### src/rtl/mem_access_stage_pkg.sv
// Shared types and widths for the memory-access pipeline stage.
package mem_access_stage_pkg;

  localparam int unsigned XLEN       = 32;
  localparam int unsigned REG_ADDR_W = 5;

  typedef enum logic [1:0] {
    IDLE = 2'd0,
    WAIT = 2'd1,
    DONE = 2'd2
  } mem_state_e;

  // Word accesses only: the low two address bits must be zero.
  function automatic logic is_word_aligned(input logic [XLEN-1:0] addr);
    return (addr[1:0] == 2'b00);
  endfunction

endpackage

### src/rtl/mem_access_stage_if.sv
// Data-memory req/ack port; the remote end may sit across the NoC.
interface mem_access_stage_if;
  import mem_access_stage_pkg::*;

  logic            dmem_req;
  logic            dmem_we;
  logic [XLEN-1:0] dmem_addr;
  logic [XLEN-1:0] dmem_wdata;
  logic            dmem_ack;
  logic [XLEN-1:0] dmem_rdata;

  modport master (
    output dmem_req, dmem_we, dmem_addr, dmem_wdata,
    input  dmem_ack, dmem_rdata
  );

  modport slave (
    input  dmem_req, dmem_we, dmem_addr, dmem_wdata,
    output dmem_ack, dmem_rdata
  );

endinterface

### src/rtl/mem_access_stage_timeout_ctr.sv
// Loadable up-counter that flags when it reaches LIMIT-1.
module mem_timeout_ctr #(
  parameter int unsigned LIMIT = 255,
  parameter int unsigned W     = 8
) (
  input  logic         clk,
  input  logic         rst,
  input  logic         i_load,
  input  logic [W-1:0] i_load_val,
  input  logic         i_en,
  output logic         o_expired
);

  logic [W-1:0] r_count;

  // Load takes priority over increment.
  always_ff @(posedge clk) begin
    if (rst) begin
      r_count <= '0;
    end else if (i_load) begin
      r_count <= i_load_val;
    end else if (i_en) begin
      r_count <= r_count + 1'b1;
    end
  end

  assign o_expired = (r_count == W'(LIMIT - 1));

endmodule

### src/rtl/mem_access_stage.sv
// Memory stage: issues loads/stores over a variable-latency req/ack port,
// stalls upstream while an access is outstanding, and registers the M/W bundle.
module mem_access_stage
  import mem_access_stage_pkg::*;
#(
  parameter int unsigned TIMEOUT_CYCLES = 255,
  parameter int unsigned CNT_W          = 8
) (
  input  logic                  clk,
  input  logic                  rst,
  input  logic                  RegW_enable_M,
  input  logic                  Mem_Write_M,
  input  logic                  Mem_Read_M,
  input  logic                  Result_src_M,
  input  logic [XLEN-1:0]       ALU_result_M,
  input  logic [XLEN-1:0]       Write_Data_M,
  input  logic [REG_ADDR_W-1:0] RDadd_M,
  mem_access_stage_if.master    dmem,
  output logic                  stall_M,
  output logic                  RegW_enable_W,
  output logic                  Result_src_W,
  output logic [XLEN-1:0]       ALU_result_W,
  output logic [XLEN-1:0]       Read_Data_W,
  output logic [REG_ADDR_W-1:0] RDadd_W,
  output logic                  mem_err,
  output logic                  mem_misalign
);

  mem_state_e            r_state;
  logic                  r_dmem_req;
  logic                  r_dmem_we;
  logic [XLEN-1:0]       r_dmem_addr;
  logic [XLEN-1:0]       r_dmem_wdata;
  logic [XLEN-1:0]       r_rdata_cap;
  logic                  r_abort;
  logic                  r_mem_err;
  logic                  r_mem_misalign;
  logic                  r_regw_w;
  logic                  r_rsrc_w;
  logic [XLEN-1:0]       r_alu_w;
  logic [XLEN-1:0]       r_rdata_w;
  logic [REG_ADDR_W-1:0] r_rd_w;

  logic w_access;
  logic w_aligned;
  logic w_start;
  logic w_expired;
  logic w_cnt_en;

  assign w_access  = Mem_Read_M | Mem_Write_M;
  assign w_aligned = is_word_aligned(ALU_result_M);
  assign w_start   = (r_state == IDLE) && w_access && w_aligned;
  assign w_cnt_en  = (r_state == WAIT) && !dmem.dmem_ack;

  mem_timeout_ctr #(
    .LIMIT (TIMEOUT_CYCLES),
    .W     (CNT_W)
  ) u_timeout_ctr (
    .clk        (clk),
    .rst        (rst),
    .i_load     (w_start),
    .i_load_val ('0),
    .i_en       (w_cnt_en),
    .o_expired  (w_expired)
  );

  // Stall is combinational so the upstream freezes in the same cycle the access is seen.
  assign stall_M = w_start || (r_state == WAIT);

  // Access FSM plus M/W register; stalled cycles push a bubble and hold the other W fields.
  always_ff @(posedge clk) begin
    if (rst) begin
      r_state        <= IDLE;
      r_dmem_req     <= 1'b0;
      r_dmem_we      <= 1'b0;
      r_dmem_addr    <= '0;
      r_dmem_wdata   <= '0;
      r_rdata_cap    <= '0;
      r_abort        <= 1'b0;
      r_mem_err      <= 1'b0;
      r_mem_misalign <= 1'b0;
      r_regw_w       <= 1'b0;
      r_rsrc_w       <= 1'b0;
      r_alu_w        <= '0;
      r_rdata_w      <= '0;
      r_rd_w         <= '0;
    end else begin
      r_mem_err      <= 1'b0;
      r_mem_misalign <= 1'b0;
      unique case (r_state)
        IDLE: begin
          if (w_access && !w_aligned) begin
            r_mem_misalign <= 1'b1;
            r_regw_w       <= 1'b0;
          end else if (w_access) begin
            r_dmem_req   <= 1'b1;
            r_dmem_we    <= Mem_Write_M;
            r_dmem_addr  <= {ALU_result_M[XLEN-1:2], 2'b00};
            r_dmem_wdata <= Write_Data_M;
            r_abort      <= 1'b0;
            r_regw_w     <= 1'b0;
            r_state      <= WAIT;
          end else begin
            r_regw_w  <= RegW_enable_M;
            r_rsrc_w  <= Result_src_M;
            r_alu_w   <= ALU_result_M;
            r_rdata_w <= '0;
            r_rd_w    <= RDadd_M;
          end
        end
        WAIT: begin
          r_regw_w <= 1'b0;
          // Ack is checked first so an ack on the expiry cycle still completes normally.
          if (dmem.dmem_ack) begin
            r_rdata_cap <= dmem.dmem_rdata;
            r_dmem_req  <= 1'b0;
            r_state     <= DONE;
          end else if (w_expired) begin
            r_rdata_cap <= '0;
            r_abort     <= 1'b1;
            r_dmem_req  <= 1'b0;
            r_state     <= DONE;
          end
        end
        DONE: begin
          r_regw_w  <= RegW_enable_M && !r_abort;
          r_rsrc_w  <= Result_src_M;
          r_alu_w   <= ALU_result_M;
          r_rdata_w <= r_rdata_cap;
          r_rd_w    <= RDadd_M;
          r_mem_err <= r_abort;
          r_state   <= IDLE;
        end
        default: begin
          r_dmem_req <= 1'b0;
          r_state    <= IDLE;
        end
      endcase
    end
  end

  assign dmem.dmem_req   = r_dmem_req;
  assign dmem.dmem_we    = r_dmem_we;
  assign dmem.dmem_addr  = r_dmem_addr;
  assign dmem.dmem_wdata = r_dmem_wdata;

  assign RegW_enable_W = r_regw_w;
  assign Result_src_W  = r_rsrc_w;
  assign ALU_result_W  = r_alu_w;
  assign Read_Data_W   = r_rdata_w;
  assign RDadd_W       = r_rd_w;
  assign mem_err       = r_mem_err;
  assign mem_misalign  = r_mem_misalign;

endmodule

### src/flat_wrapper.sv
// flat-port wrapper written by rule: the top's interface ports become plain ports
module mem_access_stage_flat import mem_access_stage_pkg::*;
#(
  parameter int unsigned TIMEOUT_CYCLES = 255,
  parameter int unsigned CNT_W          = 8
)
  (clk, rst, RegW_enable_M, Mem_Write_M, Mem_Read_M, Result_src_M, ALU_result_M, Write_Data_M, RDadd_M, stall_M, RegW_enable_W, Result_src_W, ALU_result_W, Read_Data_W, RDadd_W, mem_err, mem_misalign, dmem_dmem_req, dmem_dmem_we, dmem_dmem_addr, dmem_dmem_wdata, dmem_dmem_ack, dmem_dmem_rdata);
  mem_access_stage_if dmem_i ();
  input  logic clk;
  input  logic rst;
  input  logic RegW_enable_M;
  input  logic Mem_Write_M;
  input  logic Mem_Read_M;
  input  logic Result_src_M;
  input  logic [XLEN-1:0] ALU_result_M;
  input  logic [XLEN-1:0] Write_Data_M;
  input  logic [REG_ADDR_W-1:0] RDadd_M;
  output logic stall_M;
  output logic RegW_enable_W;
  output logic Result_src_W;
  output logic [XLEN-1:0] ALU_result_W;
  output logic [XLEN-1:0] Read_Data_W;
  output logic [REG_ADDR_W-1:0] RDadd_W;
  output logic mem_err;
  output logic mem_misalign;
  output wire logic [$bits(dmem_i.dmem_req)-1:0] dmem_dmem_req;
  output wire logic [$bits(dmem_i.dmem_we)-1:0] dmem_dmem_we;
  output wire logic [$bits(dmem_i.dmem_addr)-1:0] dmem_dmem_addr;
  output wire logic [$bits(dmem_i.dmem_wdata)-1:0] dmem_dmem_wdata;
  input wire logic [$bits(dmem_i.dmem_ack)-1:0] dmem_dmem_ack;
  input wire logic [$bits(dmem_i.dmem_rdata)-1:0] dmem_dmem_rdata;
  assign dmem_dmem_req = dmem_i.dmem_req;
  assign dmem_dmem_we = dmem_i.dmem_we;
  assign dmem_dmem_addr = dmem_i.dmem_addr;
  assign dmem_dmem_wdata = dmem_i.dmem_wdata;
  assign dmem_i.dmem_ack = dmem_dmem_ack;
  assign dmem_i.dmem_rdata = dmem_dmem_rdata;
  mem_access_stage #(.TIMEOUT_CYCLES(TIMEOUT_CYCLES), .CNT_W(CNT_W)) u_core (.clk(clk), .rst(rst), .RegW_enable_M(RegW_enable_M), .Mem_Write_M(Mem_Write_M), .Mem_Read_M(Mem_Read_M), .Result_src_M(Result_src_M), .ALU_result_M(ALU_result_M), .Write_Data_M(Write_Data_M), .RDadd_M(RDadd_M), .dmem(dmem_i), .stall_M(stall_M), .RegW_enable_W(RegW_enable_W), .Result_src_W(Result_src_W), .ALU_result_W(ALU_result_W), .Read_Data_W(Read_Data_W), .RDadd_W(RDadd_W), .mem_err(mem_err), .mem_misalign(mem_misalign));
endmodule
### config.mk
export PLATFORM = ihp-sg13g2
export DESIGN_NAME = mem_access_stage_flat
export DESIGN_NICKNAME = d
export VERILOG_FILES = /design/src/rtl/mem_access_stage_pkg.sv /design/src/rtl/mem_access_stage_if.sv /design/src/rtl/mem_access_stage_timeout_ctr.sv /design/src/rtl/mem_access_stage.sv /design/src/flat_wrapper.sv
export SDC_FILE = /design/constraint.sdc
export NUM_CORES = 1
export LEC_CHECK = 0
export BUFFER_PORTS_ARGS = -buffer_cell sg13g2_buf_2
export CORE_UTILIZATION = 29
export DETAILED_ROUTE_END_ITERATION = 12
export SYNTH_ARGS = -nofsm -noshare
export SYNTH_HDL_FRONTEND = slang
export SYNTH_SLANG_ARGS = --single-unit
### constraint.sdc
create_clock -name clk -period 1.2 [get_ports clk]
set_input_delay 0.24 -clock clk [delete_from_list [all_inputs] [get_ports clk]]
set_output_delay 0.24 -clock clk [all_outputs]
set_load 0.02 [all_outputs]
==> impl_results.md <==
* Status: finished with violations
* Failing checks: max-fanout violations
* Mapped Area at around 16000 sq um
* Setup repair after global routing missed its margin: true
* Slew @ Worst Pin at 0.2100 ns
* Largest family of logic cells by synthesized area: simple AND/OR/NAND/NOR gates
* Total power after layout at 15.56 mW
* Peak VDD IR at 21.20 mV
* Setup ws final at 0.07035 ns
* Hold WC Path Type: primary input to flop
* GRT Resource Usage Total at approximately 6.7%
* Post-DR wirelength/cell at 26.88 um
* Unique masters post-synth at 32
* Grt Metal2 use at between 10% and 20%
* Vias in the first global route at 7666
* GR peak layer: Metal2
* TritonCTS buffer count at 49
* Final nets at around 1500
* Critical path class: flop to output pin
* # port buffers at 245
* XOR/XNOR share of the synthesized area at less than 1%
* Mux cell area share after synthesis at 0%
* Multi-input logic area at 5338 sq um
* Starting density of the core at 29.62%
* Pre-CTS setup slack at -0.02210 ns
* Startpoint types: flop
* Post-DP HPWL at 28630 um
* Worst slew margin at around nine tenths
* Compound-Gate Fraction of Synth Area at 13.87%
* Setup TNS at 0 ns
* Reg area at 8822 sq um
* Initial antenna violation count at 0
* Final hold viol count at 0
* DRT Pass-1 Iters at 4
* Core area at 52360 sq um
* Clk root buf: buf_8
* CTS tree: built
* Clk slew on worst S/H paths at 0.03 ns
* Period utilisation layout at 94.14%
* Clock skew at 0.004568 ns
* Ant. Diodes at 0
* Yosys warns at 1
* Drc violations at 0
* Synthesis-to-finish area growth at 34.19%
* Simple-gate portion of the synthesized area at 19.70%
* Synth Instances at 818
* Clock Latency Late Sink at 0.37 ns
* Die width at ~270 um
* Fin crit period at 1.130 ns
* Share of post-route cells with drive strength above 1 at 32.74%
* CTS Buffer Depth at 3
* Routed WL at about 37000 um
* I/O pins at 248
* Critical Path End Type: output pin
* CP max FO at 5
* Gpl congestion at about 0.54
* Seq/Total Area, Yosys at around 57%
* Tap cells at 0
* Final setup vio count at 0
* Avg Cell Area, Syn at 18.96 sq um
* Vias at 7138
* Critical Path AT at about 0.89 ns
* Row count at 60
* Largest net degree at the start of global routing at 17
* # H-tree levels at 5
* Max Clk Rate at 885.2 MHz
* Die Area at 70890 sq um
* Most used DFF post-synth: dfrbpq_1
* Final max-slew violation count at 0
* Max cap viols at 0
* Fillers at 3291
* Req. time, crit path at roughly 0.96 ns
* Die height at ~270 um
* Clk sinks at 180
* Post-CTS Hold Fix Bufs at 0
* ANT nets after route at 0
* DRT iter0 DRCs at roughly 260
* Max-fanout violation count at 1
* GRT Metal4 Usage at 0.2980%
* First-pass GRT wire length at 54910 um
* Yosys reg bits at 180
* Utilization after layout at 39.74%
* Via-to-Cell Ratio at between 5 and 6
* Metal3 usage at 10.78%
* Static Leakage at about 2100 nW
* Total power per unit cell area at 747.8 nW/um^2
* GRT overflow at 0
-- cell families after synthesis --
logic type             after synthesis
AND/OR/NAND/NOR                    341
XOR/XNOR                             8
AO/OA/AOI/OAI                      205
buffers and inverters               82
flip-flops                         180
other                                2
-- synth_stat cells (2+ instances only) --
| cell type | count | area (sq um) |
|---|---|---|
| nand3b_1 | 32 | 406.4 |
| buf_4 | 8 | 116.1 |
| nand3_1 | 5 | 45.36 |
| a22oi_1 | 33 | 358.0 |
| nand2b_1 | 2 | 18.14 |
| buf_16 | 6 | 272.2 |
| inv_1 | 4 | 21.77 |
| buf_8 | 28 | 660.4 |
| buf_2 | 11 | 99.79 |
| nand2_2 | 40 | 435.5 |
| dfrbpq_1 | 180 | 8818 |
| nor2_2 | 3 | 32.66 |
| nor4_1 | 3 | 32.66 |
| nand2b_2 | 2 | 29.03 |
| xnor2_1 | 8 | 116.1 |
| nand2_1 | 167 | 1212 |
| and3_1 | 33 | 419.1 |
| a21oi_2 | 41 | 595.1 |
| buf_1 | 24 | 174.2 |
| a21oi_1 | 128 | 1161 |
| nor2_1 | 45 | 326.6 |
| nor3_1 | 5 | 45.36 |
-- per-stage QoR --
stage               hold slack [ns]  instance area [sq um]  std cells
finish                      0.03686                  20810       1359
global route               0.003010                  20810       1359
CTS                       0.0006979                  20740       1353
detailed placement           0.2888                  19120       1290
global placement             0.2839                  19120       1290
floorplan                    0.2673                  16810        998
-- flip-flops by register name, indices dropped and copies added, names as in the netlist, 2 cells and up --
register	cells
u_core.r_state	2
u_core.Read_Data_W	32
u_core.r_rdata_cap	32
u_core.dmem.dmem_wdata	32
u_core.dmem.dmem_addr	30
u_core.RDadd_W	5
u_core.ALU_result_W	32
u_core.u_timeout_ctr.r_count	8
-- layout by cell type, fill, tap and decap left out --
master	count
a21o_1	1
a21oi_1	127
a21oi_2	42
a221oi_1	1
a22oi_1	33
and3_1	33
buf_1	75
buf_16	18
buf_2	268
buf_4	10
buf_8	55
dfrbpq_1	178
dfrbpq_2	2
inv_1	16
inv_2	1
nand2_1	167
nand2_2	40
nand2b_1	2
nand2b_2	2
nand3_1	5
nand3b_1	32
nor2_1	44
nor2_2	4
nor2b_2	1
nor3_1	5
nor4_1	3
nor4_2	1
o21ai_1	1
or2_1	1
or3_2	1
tiehi	180
tielo	2
xnor2_1	8
-- report_power, final --
| part | internal, mW | switching [mW] | total (mW) |
|---|---|---|---|
| sequential | 8.39 | 0.0857 | 8.47 |
| clock | 3.99 | 2.04 | 6.02 |
| combinational | 0.453 | 0.612 | 1.06 |
-- metal layers --
metal	vias to the layer above	wire length (um)
Metal1	3811	-
Metal2	3260	19790
Metal3	67	16160
Metal4	0	570
Metal5	-	0
-- final timing paths --
check,startpoint,end,slack (ns),cells after the start
worst max-delay path,u_core.r_state[0]$_SDFFE_PP0P_,stall_M,0.07,4
worst min-delay path,Write_Data_M[5],u_core.dmem.dmem_wdata[5]$_SDFFE_PP0P_,0.04,3
worst max register to register,u_core.r_state[1]$_SDFFE_PP0P_,u_core.dmem.dmem_wdata[23]$_SDFFE_PP0P_,0.10,6
worst min register to register,u_core.ALU_result_W[17]$_SDFFE_PP0P_,u_core.ALU_result_W[17]$_SDFFE_PP0P_,0.29,2
-- repair_timing --
action                                  4_1_cts  5_1_grt
resized for setup                             3        7
pin swaps                                     1        2
setup buffers                                 2        6
endpoints found under the setup margin        9       33
-- critical path, cell delays in order, from the launching register on --
cell,delay [ns]
dfrbpq_2,0.22
buf_8,0.09
a21oi_2,0.03
nor2_2,0.06
buf_4,0.11
-- area by class of cell --
cell class / instances / area share, %
tie: 182 / 6.348
timing repair buffer: 377 / 17.93
multi-input combinational: 554 / 25.65
clock buffer: 49 / 7.228
sequential: 180 / 42.39
clock inverter: 12 / 0.3139
inverter: 5 / 0.1395
Note: power is estimated with default switching activity, not from simulation.
